File: src/rtl/mult_datapath_if.sv
// Command/operand bus of the shift-and-add multiplier datapath.
// The master issues commands and operands; the slave (datapath) returns its state.
interface mult_datapath_if #(
    parameter int N = 4
);
    logic [N-1:0]   a_in;
    logic [N-1:0]   b_in;
    logic           clr;
    logic           ld;
    logic           ldp;
    logic           shb;
    logic           shp;
    logic [2*N-1:0] p_out;
    logic           done;
    logic           err;
    logic [3:0]     step;

    modport master (
        output a_in, b_in, clr, ld, ldp, shb, shp,
        input  p_out, done, err, step
    );

    modport slave (
        input  a_in, b_in, clr, ld, ldp, shb, shp,
        output p_out, done, err, step
    );
endinterface

File: src/rtl/mult_datapath.sv
// Command-driven shift-and-add multiplier datapath (MSB-first multiplier scan).
// Registers A, B, P, step, done and err; every output comes straight from a flop.
module mult_datapath #(
    parameter int N = 4
) (
    input  logic             clk,
    input  logic             reset,
    mult_datapath_if.slave   bus
);

    localparam logic [3:0] N_STEP = 4'(N);

    logic [N-1:0]   a_r;
    logic [N-1:0]   b_r;
    logic [2*N-1:0] p_r;
    logic [3:0]     step_r;
    logic           done_r;
    logic           err_r;

    logic [2:0]     n_cmd;
    logic           multi_cmd;

    // Product accumulate wraps modulo 2^(2N); A is zero-extended.
    function automatic logic [2*N-1:0] acc_add(input logic [2*N-1:0] p,
                                               input logic [N-1:0]   a);
        return p + {{N{1'b0}}, a};
    endfunction

    assign n_cmd     = {2'b00, bus.clr} + {2'b00, bus.ld} + {2'b00, bus.ldp}
                     + {2'b00, bus.shb} + {2'b00, bus.shp};
    assign multi_cmd = (n_cmd > 3'd1);

    always_ff @(posedge clk or negedge reset) begin
        if (!reset) begin
            a_r    <= '0;
            b_r    <= '0;
            p_r    <= '0;
            step_r <= '0;
            done_r <= 1'b0;
            err_r  <= 1'b0;
        end else if (multi_cmd) begin
            err_r <= 1'b1;
        end else if (bus.clr) begin
            p_r    <= '0;
            step_r <= '0;
            done_r <= 1'b0;
            err_r  <= 1'b0;
        end else if (bus.ld) begin
            a_r    <= bus.a_in;
            b_r    <= bus.b_in;
            step_r <= '0;
            done_r <= 1'b0;
        end else if (bus.ldp) begin
            // An extra ldp past the last step is a protocol error, not a wrap.
            if (step_r == N_STEP) begin
                err_r <= 1'b1;
            end else begin
                if (b_r[N-1]) begin
                    p_r <= acc_add(p_r, a_r);
                end
                step_r <= step_r + 4'd1;
                if (step_r + 4'd1 == N_STEP) begin
                    done_r <= 1'b1;
                end
            end
        end else if (bus.shb) begin
            b_r <= {b_r[N-2:0], 1'b0};
        end else if (bus.shp) begin
            p_r <= {p_r[2*N-2:0], 1'b0};
        end
    end

    assign bus.p_out = p_r;
    assign bus.step  = step_r;
    assign bus.done  = done_r;
    assign bus.err   = err_r;

endmodule

File: src/flat_wrapper.sv
// flat-port wrapper written by rule: the top's interface ports become plain ports
module mult_datapath_flat 
#(
    parameter int N = 4
)
  (clk, reset, bus_a_in, bus_b_in, bus_clr, bus_ld, bus_ldp, bus_shb, bus_shp, bus_p_out, bus_done, bus_err, bus_step);
  mult_datapath_if #(.N(N)) bus_i ();
  input  logic clk;
  input  logic reset;
  input wire logic [$bits(bus_i.a_in)-1:0] bus_a_in;
  input wire logic [$bits(bus_i.b_in)-1:0] bus_b_in;
  input wire logic [$bits(bus_i.clr)-1:0] bus_clr;
  input wire logic [$bits(bus_i.ld)-1:0] bus_ld;
  input wire logic [$bits(bus_i.ldp)-1:0] bus_ldp;
  input wire logic [$bits(bus_i.shb)-1:0] bus_shb;
  input wire logic [$bits(bus_i.shp)-1:0] bus_shp;
  output wire logic [$bits(bus_i.p_out)-1:0] bus_p_out;
  output wire logic [$bits(bus_i.done)-1:0] bus_done;
  output wire logic [$bits(bus_i.err)-1:0] bus_err;
  output wire logic [$bits(bus_i.step)-1:0] bus_step;
  assign bus_i.a_in = bus_a_in;
  assign bus_i.b_in = bus_b_in;
  assign bus_i.clr = bus_clr;
  assign bus_i.ld = bus_ld;
  assign bus_i.ldp = bus_ldp;
  assign bus_i.shb = bus_shb;
  assign bus_i.shp = bus_shp;
  assign bus_p_out = bus_i.p_out;
  assign bus_done = bus_i.done;
  assign bus_err = bus_i.err;
  assign bus_step = bus_i.step;
  mult_datapath #(.N(N)) u_core (.clk(clk), .reset(reset), .bus(bus_i));
endmodule
File: config.mk
export PLATFORM = asap7
export DESIGN_NAME = mult_datapath_flat
export DESIGN_NICKNAME = d
export VERILOG_FILES = /design/src/rtl/mult_datapath_if.sv /design/src/rtl/mult_datapath.sv /design/src/flat_wrapper.sv
export SDC_FILE = /design/constraint.sdc
export NUM_CORES = 1
export LEC_CHECK = 0
export BUFFER_PORTS_ARGS = -buffer_cell BUFx2_ASAP7_75t_R
export CAP_MARGIN = 0
export CORE_MARGIN = 2
export CORE_UTILIZATION = 50
export CORNER = WC
export DETAILED_ROUTE_END_ITERATION = 16
export GPL_TIMING_DRIVEN = 0
export PLACE_DENSITY_LB_ADDON = 0.3
export SYNTH_ARGS = -nofsm -noshare
export SYNTH_HDL_FRONTEND = slang
export SYNTH_SLANG_ARGS = --single-unit
File: constraint.sdc
# times in ps, capacitances in fF
create_clock -name clk -period 700 [get_ports clk]
set_input_delay 70 -clock clk [delete_from_list [all_inputs] [get_ports clk]]
set_output_delay 70 -clock clk [all_outputs]
set_load 2 [all_outputs]
Word-level counts from Yosys, hierarchy flattened:

Cells that the tools add are included.

* shifts and indexed selects: 0
* divide/modulo/power cells: 0
* $lt $le $gt $ge: 1
* bitwise logic cells: 2
* mux-type cells: 24
* reductions and logical operators: 12
* add/subtract/negate cells: 6
* equality and inequality tests: 9
* $mul: 0

Operator list (number)
* $mux W8: 7
* $mux W4: 7
* $reduce_bool A3 Y1: 5
* $mux W1: 10
* $add A3 B1 Y3: 3
* $ne A3 B3 Y1 const B: 3
* $reduce_and A3 Y1: 3
* $add A8 B4 Y8: 1
* $eq A4 B3 Y1 const B: 2
* $reduce_and A4 Y1: 2
* $ne A3 B2 Y1 const B: 2
* $reduce_and A6 Y1: 1
* $add A4 B1 Y4 const B: 1
* $ne A2 B2 Y1 const B: 2
* $gt A3 B1 Y1 const B: 1
* $add A1 B1 Y2: 1
* $not A1 Y1: 2
* $reduce_bool A2 Y1: 1

* input bits: 15
* ROM bits: 0
* logic and storage cells: 60
* latch bits: 0
* register bits after elaboration: 22
* RAM bits: 0
* memories: 0
* output and inout port bits: 14

Longest topological paths before layout:

Gate-level depths: netlist (run 1).

* depth after elaboration: 7
* mapped depth: 9
* gate-level depth less buffers: 9

Worst setup path before layout (run 1):

OpenSTA, ideal clock, no wires.

* path kind: reg2reg
* start: register u_core.a_r[0]
* end: register u_core.p_r[3] (netlist: u_core.bus.p_out[3])
* setup slack: 167.6 ps
* arrival: 494.9 ps
* setup time: 37.5 ps
* period minus slack after synthesis: 532.4 ps
* data required time: 662.5 ps
* stages on the path, launching flop included: 10
* buffers on the path: 0
* cell sequence: DFFASRHQNx1 -> OR2x2 -> FAx1 -> INVx1 -> FAx1 -> XNOR2x2 -> XNOR2x2 -> AO21x1 -> OR4x2 -> OAI21x1

* cells in the longest elaborated chain, start to end: 6

Ends and longest elaborated chain
* from (decl): RTL line mult_datapath.sv:13 `logic [N-1:0] a_r;`
* from (signal assigned): RTL line mult_datapath.sv:49 `a_r <= bus.a_in;`
* $add A8 B4 Y8: RTL line mult_datapath.sv:26 `return p + {{N{1'b0}}, a};`
* $mux W8: RTL line mult_datapath.sv:58 `if (b_r[N-1]) begin`
* $mux W8: RTL line mult_datapath.sv:55 `if (step_r == N_STEP) begin`
* $mux W8: RTL line mult_datapath.sv:53 `end else if (bus.ldp) begin`
* $mux W8: RTL line mult_datapath.sv:48 `end else if (bus.ld) begin`
* $mux W8: RTL line mult_datapath.sv:43 `end else if (bus.clr) begin`
* to (signal assigned): RTL line mult_datapath.sv:59 `p_r <= acc_add(p_r, a_r);`
* to (signal assigned): RTL line mult_datapath.sv:69 `p_r <= {p_r[2*N-2:0], 1'b0};`
* to (decl): RTL line mult_datapath.sv:15 `logic [2*N-1:0] p_r;`

Every way passes these cells. The select of a mux whose other input is x is not followed.
A chain may end at the register's enable or synchronous reset.

Worst setup path after layout (run 1):

Same ends and word-level chain as after synthesis.

==> summary.md, run 1 <==
| Metric | Value |
|---|---|
| Layout cell share with drive strength beyond 1 | `0.366` |
| Syn_area_per_cell | `0.136 sq um` |
| Post-CTS sizing | `0` |
| # clock sinks | `22` |
| DRT iter0 DRCs | `19` |
| Area grow syn2layout | `20.7%` |
| Crit start category | `register` |
| N_diodes | `0` |
| Crit end category | `register` |
| Seq pwr share | `0.399` |
| Yosys top cell by area | `DFFASRHQNx1` |
| Die area | `113 sq um` |
| Worst R2R Start | `u_core.a_r[0]$_DFFE_PN0P_` |
| Yosys warns | `1` |
| Number of remaining DRC errors | `0` |
| #FFs+latches synth | `22` |
| Clk pin slew, worst setup/hold paths | `55 ps` |
| Initial Util | `0.539` |
| Final setup margin | `143 ps` |
| Max_cap viols | `0` |
| Status | `completed` |
| Antenna-violating nets left | `0` |
| Critical path data required time | `742 ps` |
| Async SR Flop Fraction | `1.00` |
| Reg-to-reg slack, setup | `143 ps` |
| CP Max Fanout | `4` |
| IO Pins | `29` |
| Cell-internal power | `52.6 uW` |
| Clock Power Share | `0.137` |
| Die X | `10.6 microns` |
| Cells after Synth | `161` |
| Worst Path Arrival | `599 ps` |
| Insertion delay to the later sink of the worst-skew pair | `70 ps` |
| Critical-path cell list | `OR2x2 > FAx1 > INVx1 > FAx1 > XNOR2x2 > XNOR2x2 > AO21x1 > OR4x2 > OAI21x1` |
| Core ar. | `40.6 sq um` |
| Top cells by area, synth | `DFFASRHQNx1 (38%), AO21x1 (5.2%), INVx1 (4.6%)` |
| Highest Clock Rate | `1790 MHz` |
| R2R depth | `9` |
| Clock Root Buffer | `BUFx2` |
| CTS buffer count | `3` |
| Tmin final | `557 ps` |
| Port Buffer Count | `28` |
| Cell variety after synth | `35` |
| Sequential fraction of the synthesis area | `0.381` |
| Kind of critical path | `register to register` |
| Vias | `1622` |
| TritonRoute pass-1 iters | `3` |
| Largest net degree at the start of global routing | `23` |
| Finish-stage setup viols | `0` |
| Power Density | `3280 nW/um^2` |
| # Post-CTS Setup Buffers | `0` |
| Gr usage total | `0.0497` |
| Synth top area share | `0.381` |
| Final Hold Fails | `0` |
| Nets | `232` |
| H-tree lvl count | `1` |
| GR Overflow Total | `0` |
| Die Ht | `10.6 microns` |
| Post-route clock skew | `5.81 ps` |
| DR WL/cell | `1.74 microns` |
| Vias/cell | `6.26` |
| Actual slew at the worst max-slew pin | `146 ps` |
| Lkg Pwr | `0.263 uW` |
| CTS tree | `built` |
| Final setup TNS | `0 ps` |
| Rows | `23` |
| Final period util | `0.796` |
| Max-slew headroom | `0.543` |
| CP peak stage delay | `120 ps` |
| RD Place Congestion | `0.499` |
| DP HPWL | `366 microns` |
| RSZ-0062 raised after global routing | `no` |
| Reg-to-reg endpoint | `u_core.bus.p_out[3]$_DFFE_PN0P_` |
| First-pass GRT wire length | `736 microns` |
| Top-count cell post-synth | `INVx1` |
| Pre-CTS setup slack | `148 ps` |
| CTS Hold Buffers Added | `0` |
| Logic pwr share | `0.465` |
| Clock Tree Buf Depth | `2` |
| Peak supply drop | `1.35 mV` |
| Drt total wl | `450 microns` |
| Vias in the first global route | `1527` |
| Dominant synthesized flop cell | `DFFASRHQNx1` |
| Sw frac | `0.390` |
| Max Slew Vio Count | `0` |
| HP Class | `input port to async pin` |
| Top post-synthesis cells by count | `INVx1 (23), DFFASRHQNx1 (22), AO21x1 (13)` |
| CP max-delay cell | `DFFASRHQNx1` |
| P_sw | `33.8 uW` |
| Mapped Area | `21.9 sq um` |
## how the worst max path moves through the flow
stage / start / endpoint / slack [ps] / depth (start not counted)
2_1_floorplan: u_core.a_r[0]$_DFFE_PN0P_ / u_core.bus.p_out[3]$_DFFE_PN0P_ / 168 / 9
3_3_place_gp: u_core.a_r[0]$_DFFE_PN0P_ / u_core.bus.p_out[3]$_DFFE_PN0P_ / 151 / 9
3_5_place_dp: u_core.a_r[0]$_DFFE_PN0P_ / u_core.bus.p_out[3]$_DFFE_PN0P_ / 148 / 9
4_1_cts: u_core.a_r[0]$_DFFE_PN0P_ / u_core.bus.p_out[3]$_DFFE_PN0P_ / 141 / 9
5_1_grt: u_core.a_r[0]$_DFFE_PN0P_ / u_core.bus.p_out[3]$_DFFE_PN0P_ / 132 / 9
6_report: u_core.a_r[0]$_DFFE_PN0P_ / u_core.bus.p_out[3]$_DFFE_PN0P_ / 143 / 9
## final cells by class
cell class	instances	area, sq um
fill	199	14.2
inverter	23	1.01
sequential	22	8.34
clock buffer	3	0.219
multi-input combinational	106	11.8
buffer	9	0.729
tie	22	0.962
tap	46	1.34
timing repair buffer	28	2.04
## power by group through the flow
stage / clock [uW] / combinational, uW / sequential, uW
5_1_grt: 13.0 / 42.4 / 35.0
6_report: 11.8 / 40.3 / 34.6
3_3_place_gp: 0 / 39.6 / 35.1
3_5_place_dp: 0 / 40.4 / 35.3
2_1_floorplan: 0 / 32.3 / 34.6
4_1_cts: 12.2 / 40.5 / 34.6
## stage by stage
step,total power (uW),hold WS (ps),instances,cell area [sq um],utilization
3_3_place_gp,74.7,81.4,256,26.2,0.645
4_1_cts,87.2,11.7,259,26.4,0.651
5_1_grt,90.4,11.8,259,26.4,0.651
2_1_floorplan,66.9,41.8,182,22.8,-
6_report,86.7,11.4,259,26.4,0.651
3_5_place_dp,75.7,86.4,256,26.2,0.645
## cell usage in the layout (no fill, tap or decap), types with 3 or more instances in the layout
master	synthesis	routed
OR2x2	4	4
XNOR2x2	3	3
AOI21x1	6	6
DFFASRHQNx1	22	22
OR3x1	3	3
OA211x2	7	7
OR4x2	3	3
AND5x1	4	4
TIEHIx1	1	22
BUFx2	8	39
OAI21x1	4	4
AO21x1	13	13
NOR2x1	9	9
OA21x2	4	4
MAJx2	3	3
OAI22x1	4	4
AND2x2	8	8
NAND2x1	9	9
OR4x1	4	4
INVx1	23	23
## cells by family (layout without fill, tap and decap cells)
logic type | count (synthesis) | count (layout) | share of synthesized area
other cells | 1 | 22 | 0.00200
flops | 22 | 22 | 0.381
simple gates | 51 | 51 | 0.225
fa+ha+maj | 5 | 5 | 0.0366
compound gates | 46 | 46 | 0.247
buf+inv | 32 | 63 | 0.0793
xor+xnor | 4 | 4 | 0.0300
## metal layers
layer,vias up,routed length [microns],global-route usage
M1,639,-,-
M2,865,158,0.103
M3,94,228,0.104
M4,24,40,0.0137
M5,0,22,0.0193
M6,0,0,0
M7,-,0,0
## registers in the layout, summed over array words and instances (netlist names)
| register | flops |
|---|---|
| u_core.a_r | 4 |
| u_core.bus.p_out | 8 |
| u_core.bus.step | 4 |
| u_core.bus.err | 1 |
| u_core.b_r | 4 |
| u_core.bus.done | 1 |
## critical path: cells and delay by family (launching register included)
kind                     cells  cell delay [ps]
flip-flops                   1              120
adder cells (fa/ha/maj)      2               86
AND/OR/NAND/NOR              2              123
buffers and inverters        1               50
AO/OA/AOI/OAI                2               45
XOR/XNOR                     2              104
(Power assumes the default switching activity.)
==> run 2: changes to the inputs <==
clock period = 450 ps   (was 700 ps; I/O delays follow)
==> run 2 against run 1 <==
The run now ends with negative setup slack unresolved. Critical path depth is the same. Count of clock-buffer cells in the layout grew 1. Sequential power grew 54%. Die area is the same. First-iteration DRC count grew 37%. Critical endpoint unchanged. Largest power group unchanged. Highest routed layer unchanged.
==> summary.md, run 2 (synthesized netlist as in run 1, its figures left out) <==
| Metric | Value |
|---|---|
| Initial Util | `0.539` |
| Port Buffer Count | `28` |
| Dpl cells | `256` |
| Die Ht | `10.6 microns` |
| Vias | `1713` |
| Gr usage total | `0.0504` |
| Crit end category | `register` |
| IO Pins | `29` |
| Largest net degree at the start of global routing | `23` |
| Peak supply drop | `2.31 mV` |
| Kind of critical path | `register to register` |
| Core ar. | `40.6 sq um` |
| Final Hold Fails | `0` |
| DR WL/cell | `1.69 microns` |
| DRT iter0 DRCs | `26` |
| CTS tree | `built` |
| CP Max Fanout | `2` |
| GR Overflow Total | `0` |
| H-tree lvl count | `1` |
| Worst R2R Start | `u_core.bus.p_out[0]$_DFFE_PN0P_` |
| Worst setup path start | `u_core.bus.p_out[0]$_DFFE_PN0P_` |
| Power Density | `5270 nW/um^2` |
| Most frequent cells in the layout | `BUFx2 (49), INVx1 (22), DFFASRHQNx1 (22), TIEHIx1 (22), AO21x1 (13)` |
| Crit start category | `register` |
| # clock sinks | `22` |
| Final setup TNS | `-45.7 ps` |
| Highest Clock Rate | `2020 MHz` |
| Tot Pwr | `144 uW` |
| Post-CTS sizing | `0` |
| Tmin final | `496 ps` |
| Antenna-violating nets left | `0` |
| Worst Path Arrival | `539 ps` |
| Max-slew headroom | `0.539` |
| Clk pin slew, worst setup/hold paths | `60 ps` |
| Area grow syn2layout | `24.8%` |
| CTS buffer count | `3` |
| Max_cap viols | `0` |
| Die area | `113 sq um` |
| Vias in the first global route | `1616` |
| Clock Tree Buf Depth | `2` |
| Vias/cell | `6.34` |
| TritonRoute pass-1 iters | `3` |
| Status | `finished, violations left` |
| Post-route clock skew | `7.31 ps` |
| Final setup margin | `-45.7 ps` |
| Actual slew at the worst max-slew pin | `148 ps` |
| N_diodes | `0` |
| Lkg Pwr | `0.277 uW` |
| HP Class | `input port to async pin` |
| Reg-to-reg slack, setup | `-46 ps` |
| Number of remaining DRC errors | `0` |
| Failing checks | `negative setup slack` |
| Critical path data required time | `494 ps` |
| Final period util | `1.10` |
| Crit path to | `u_core.bus.p_out[3]$_DFFE_PN0P_` |
| DP HPWL | `362 microns` |
| Reg-to-reg endpoint | `u_core.bus.p_out[3]$_DFFE_PN0P_` |
| Rows | `23` |
| Insertion delay to the later sink of the worst-skew pair | `72 ps` |
| Finish-stage setup viols | `1` |
| Max Slew Vio Count | `0` |
| Die X | `10.6 microns` |
| Nets | `242` |
| R2R depth | `9` |
| Layout cell share with drive strength beyond 1 | `0.402` |
| Finished Layout Cells | `270` |
| Clock Root Buffer | `BUFx2` |
| Number of flip-flops in the largest register | `8` |
| RD Place Congestion | `0.499` |
| Drt total wl | `457 microns` |
| First-pass GRT wire length | `739 microns` |
| RSZ-0062 raised after global routing | `yes` |
| Pre-CTS setup slack | `-78.1 ps` |
| Most common cell after layout, fill and taps aside | `BUFx2` |
-- run 2: power breakdown --
group,leakage (uW),internal [uW],switching (uW)
clock network,0.00613,11.2,13.8
registers,0.0478,45.7,7.60
logic,0.223,32.8,32.7
total,0.277,89.7,54.1
-- run 2: final cells by class --
| cell class | instances | area [sq um] |
|---|---|---|
| Timing Repair Buffer | 38 | 2.77 |
| Multi-Input combinational cell | 106 | 11.8 |
| Sequential cell | 22 | 8.34 |
| Buffer | 9 | 0.729 |
| Inverter | 23 | 1.02 |
| Tie cell | 22 | 0.962 |
| Tap cell | 46 | 1.34 |
| Clock buffer | 4 | 0.394 |
| Fill cell | 221 | 13.3 |
-- run 2: worst min path at each step --
stage	startpoint	endpoint	slack, ps	cells past startpoint
6_report	reset	u_core.bus.err$_DFFE_PN0P_	7	2
3_5_place_dp	reset	u_core.bus.step[2]$_DFFE_PN0P_	78	1
3_3_place_gp	reset	u_core.bus.step[2]$_DFFE_PN0P_	77	1
2_1_floorplan	reset	u_core.a_r[0]$_DFFE_PN0P_	17	0
4_1_cts	reset	u_core.bus.step[2]$_DFFE_PN0P_	7	2
5_1_grt	reset	u_core.bus.err$_DFFE_PN0P_	5	2
-- run 2: worst max-delay path, cell delays in order (launching register included) --
cell and delay [ps]:
DFFASRHQNx1 104, OR2x2 46, FAx1 39, INVx2 26
FAx1 39, XNOR2x2 65, XNOR2x2 39, AO21x1 31
OR4x2 64, OAI21x1 15
-- run 2: what timing repair did --
action	4_1_cts	5_1_grt
endpoints found under the hold margin	27	0
hold buffers	6	0
pin swaps	2	2
setup buffers	3	1
endpoints found under the setup margin	2	2
-- run 2: through the flow --
| step | hold WS, ps | util | cell area, sq um |
|---|---|---|---|
| after floorplan | 16.8 | - | 22.8 |
| after global placement | 76.7 | 0.646 | 26.2 |
| after detailed placement | 77.9 | 0.646 | 26.2 |
| after CTS | 6.54 | 0.672 | 27.3 |
| after global routing | 4.66 | 0.673 | 27.3 |
| final | 6.78 | 0.673 | 27.3 |
-- run 2: routing by layer --
metal  GRT usage  routed length [microns]  share of wire  vias to the layer above
M7             0                        0              0                        -
M3         0.106                      238           0.52                       85
M1             -                        -              -                      660
M5        0.0189                       20          0.044                        0
M4        0.0166                       34          0.074                       22
M2         0.103                      164           0.36                      946
M6             0                        0              0                        0
==> run 3: changes to the inputs <==
PLACE_DENSITY = 0.76   (was unset)
PLACE_DENSITY_LB_ADDON = unset   (was 0.3)
==> run 3 against run 2 <==
Setup slack lost 6.1 ps. Largest power group unchanged. Final cell count is 0.37% lower. The run still ends with negative setup slack unresolved. Critical endpoint unchanged. Combinational power is essentially flat. Via count fell by 1.5%.
==> summary.md, run 3 (synthesized netlist as in run 1, its figures left out) <==
| Metric | Value |
|---|---|
| Most common cell after layout, fill and taps aside | `BUFx2` |
| Nets | `242` |
| Final Hold Fails | `0` |
| Final setup TNS | `-51.8 ps` |
| # clock sinks | `22` |
| Die Ht | `10.6 microns` |
| Core ar. | `40.6 sq um` |
| Clock Root Buffer | `BUFx2` |
| Max-slew headroom | `0.526` |
| Failing checks | `negative setup slack` |
| CTS tree | `built` |
| HP Class | `input port to async pin` |
| CP Max Fanout | `2` |
| Highest Clock Rate | `1990 MHz` |
| Number of remaining DRC errors | `0` |
| TritonRoute pass-1 iters | `2` |
| Die area | `113 sq um` |
| Lkg Pwr | `0.273 uW` |
| Fin area | `27.1 sq um` |
| RD Place Congestion | `0.501` |
| Final setup margin | `-51.8 ps` |
| Gr usage total | `0.0499` |
| Kind of critical path | `register to register` |
| Vias/cell | `6.27` |
| M4 wire len | `40 microns` |
| DR WL M3 | `224 microns` |
| H-tree lvl count | `1` |
| DRT iter0 DRCs | `40` |
| Max_cap viols | `0` |
| R2R depth | `9` |
| Dpl cells | `256` |
| DR WL/cell | `1.66 microns` |
| RSZ-0062 raised after global routing | `yes` |
| Status | `finished, violations left` |
| Vias in the first global route | `1621` |
| Critical path data required time | `492 ps` |
| Post-CTS sizing | `0` |
| Worst R2R Start | `u_core.bus.p_out[0]$_DFFE_PN0P_` |
| Reg-to-reg endpoint | `u_core.bus.p_out[3]$_DFFE_PN0P_` |
| M2 wire length | `157 microns` |
| Rows | `23` |
| Finish-stage setup viols | `1` |
| Vias | `1687` |
| Clk pin slew, worst setup/hold paths | `55 ps` |
| Crit start category | `register` |
| Port Buffer Count | `28` |
| Final period util | `1.12` |
| First-pass GRT wire length | `738 microns` |
| Post-Place Cell Area | `26.2 sq um` |
| Post-route clock skew | `6.00 ps` |
| Drt total wl | `446 microns` |
| N_diodes | `0` |
| Power Density | `5070 nW/um^2` |
| Peak supply drop | `2.06 mV` |
| Crit end category | `register` |
| Initial Util | `0.539` |
| Worst Path Arrival | `544 ps` |
| CTS buffer count | `3` |
| DP HPWL | `355 microns` |
| Actual slew at the worst max-slew pin | `152 ps` |
| Clock Tree Buf Depth | `2` |
| GR Overflow Total | `0` |
| Number of flip-flops in the largest register | `8` |
| Antenna-violating nets left | `0` |
| Die X | `10.6 microns` |
| IO Pins | `29` |
| Layout cell share with drive strength beyond 1 | `0.399` |
| Largest net degree at the start of global routing | `23` |
| Finished Layout Cells | `269` |
| Max Slew Vio Count | `0` |
| Most frequent cells in the layout | `BUFx2 (49), INVx1 (22), DFFASRHQNx1 (22), TIEHIx1 (22), AO21x1 (13)` |
| Reg-to-reg slack, setup | `-52 ps` |
| Tot Pwr | `138 uW` |
| Tmin final | `502 ps` |
| Max layer used | `M5` |
| Insertion delay to the later sink of the worst-skew pair | `70 ps` |
| Area grow syn2layout | `24.0%` |
==> run 3: worst max-delay path by stage <==
stage               cells past startpoint  slack, ps                         endpoint                             from
finish                                  9        -52  u_core.bus.p_out[3]$_DFFE_PN0P_  u_core.bus.p_out[0]$_DFFE_PN0P_
global route                            9        -65  u_core.bus.p_out[3]$_DFFE_PN0P_  u_core.bus.p_out[0]$_DFFE_PN0P_
CTS                                     9        -51  u_core.bus.p_out[3]$_DFFE_PN0P_        u_core.a_r[0]$_DFFE_PN0P_
detailed placement                      9        -83  u_core.bus.p_out[3]$_DFFE_PN0P_        u_core.a_r[0]$_DFFE_PN0P_
global placement                        9        -77  u_core.bus.p_out[3]$_DFFE_PN0P_        u_core.a_r[0]$_DFFE_PN0P_
floorplan                               9        -62  u_core.bus.p_out[3]$_DFFE_PN0P_        u_core.a_r[0]$_DFFE_PN0P_
==> run 3: area by class of cell <==
class / count / area [sq um]
Fill cell: 228 / 13.4
Tie cell: 22 / 0.962
Clock buffer: 3 / 0.219
Timing Repair Buffer: 38 / 2.77
Tap cell: 46 / 1.34
Inverter: 23 / 1.02
Buffer: 9 / 0.729
Sequential cell: 22 / 8.34
Multi-Input combinational cell: 106 / 11.8
==> run 3: worst max-delay path: stages, from the launching register on <==
cell and delay, ps:
DFFASRHQNx1 103, OR2x2 46, FAx1 39, INVx2 27, FAx1 41, XNOR2x2 67, XNOR2x2 40, AO21x1 31
OR4x2 65, OAI21x1 15
==> run 3: timing repair <==
| item | CTS | global route |
|---|---|---|
| setup buffers | 3 | 1 |
| setup endpoints to repair | 2 | 4 |
| hold endpoints to repair | 27 | 0 |
| pin swaps | 1 | 2 |
| hold buffers | 6 | 0 |
==> run 3: routing by layer <==
layer,global-route usage,vias up
M1,-,658
M2,0.107,890
M3,0.101,117
M4,0.0133,22
M5,0.0207,0
M6,0,0
M7,0,-
==> run 3: through the flow <==
step                hold WS (ps)   util  worst slack [ps]
global route                8.12  0.669             -64.7
global placement            77.0  0.646             -77.0
finish                      6.34  0.669             -51.8
detailed placement          77.8  0.646             -83.2
floorplan                   16.8      -             -62.1
CTS                         8.04  0.667             -51.0
==> run 3: report_power, final <==
part | switching (uW) | internal (uW)
registers | 7.51 | 45.7
clock network | 13.1 | 5.42
logic | 32.8 | 32.8
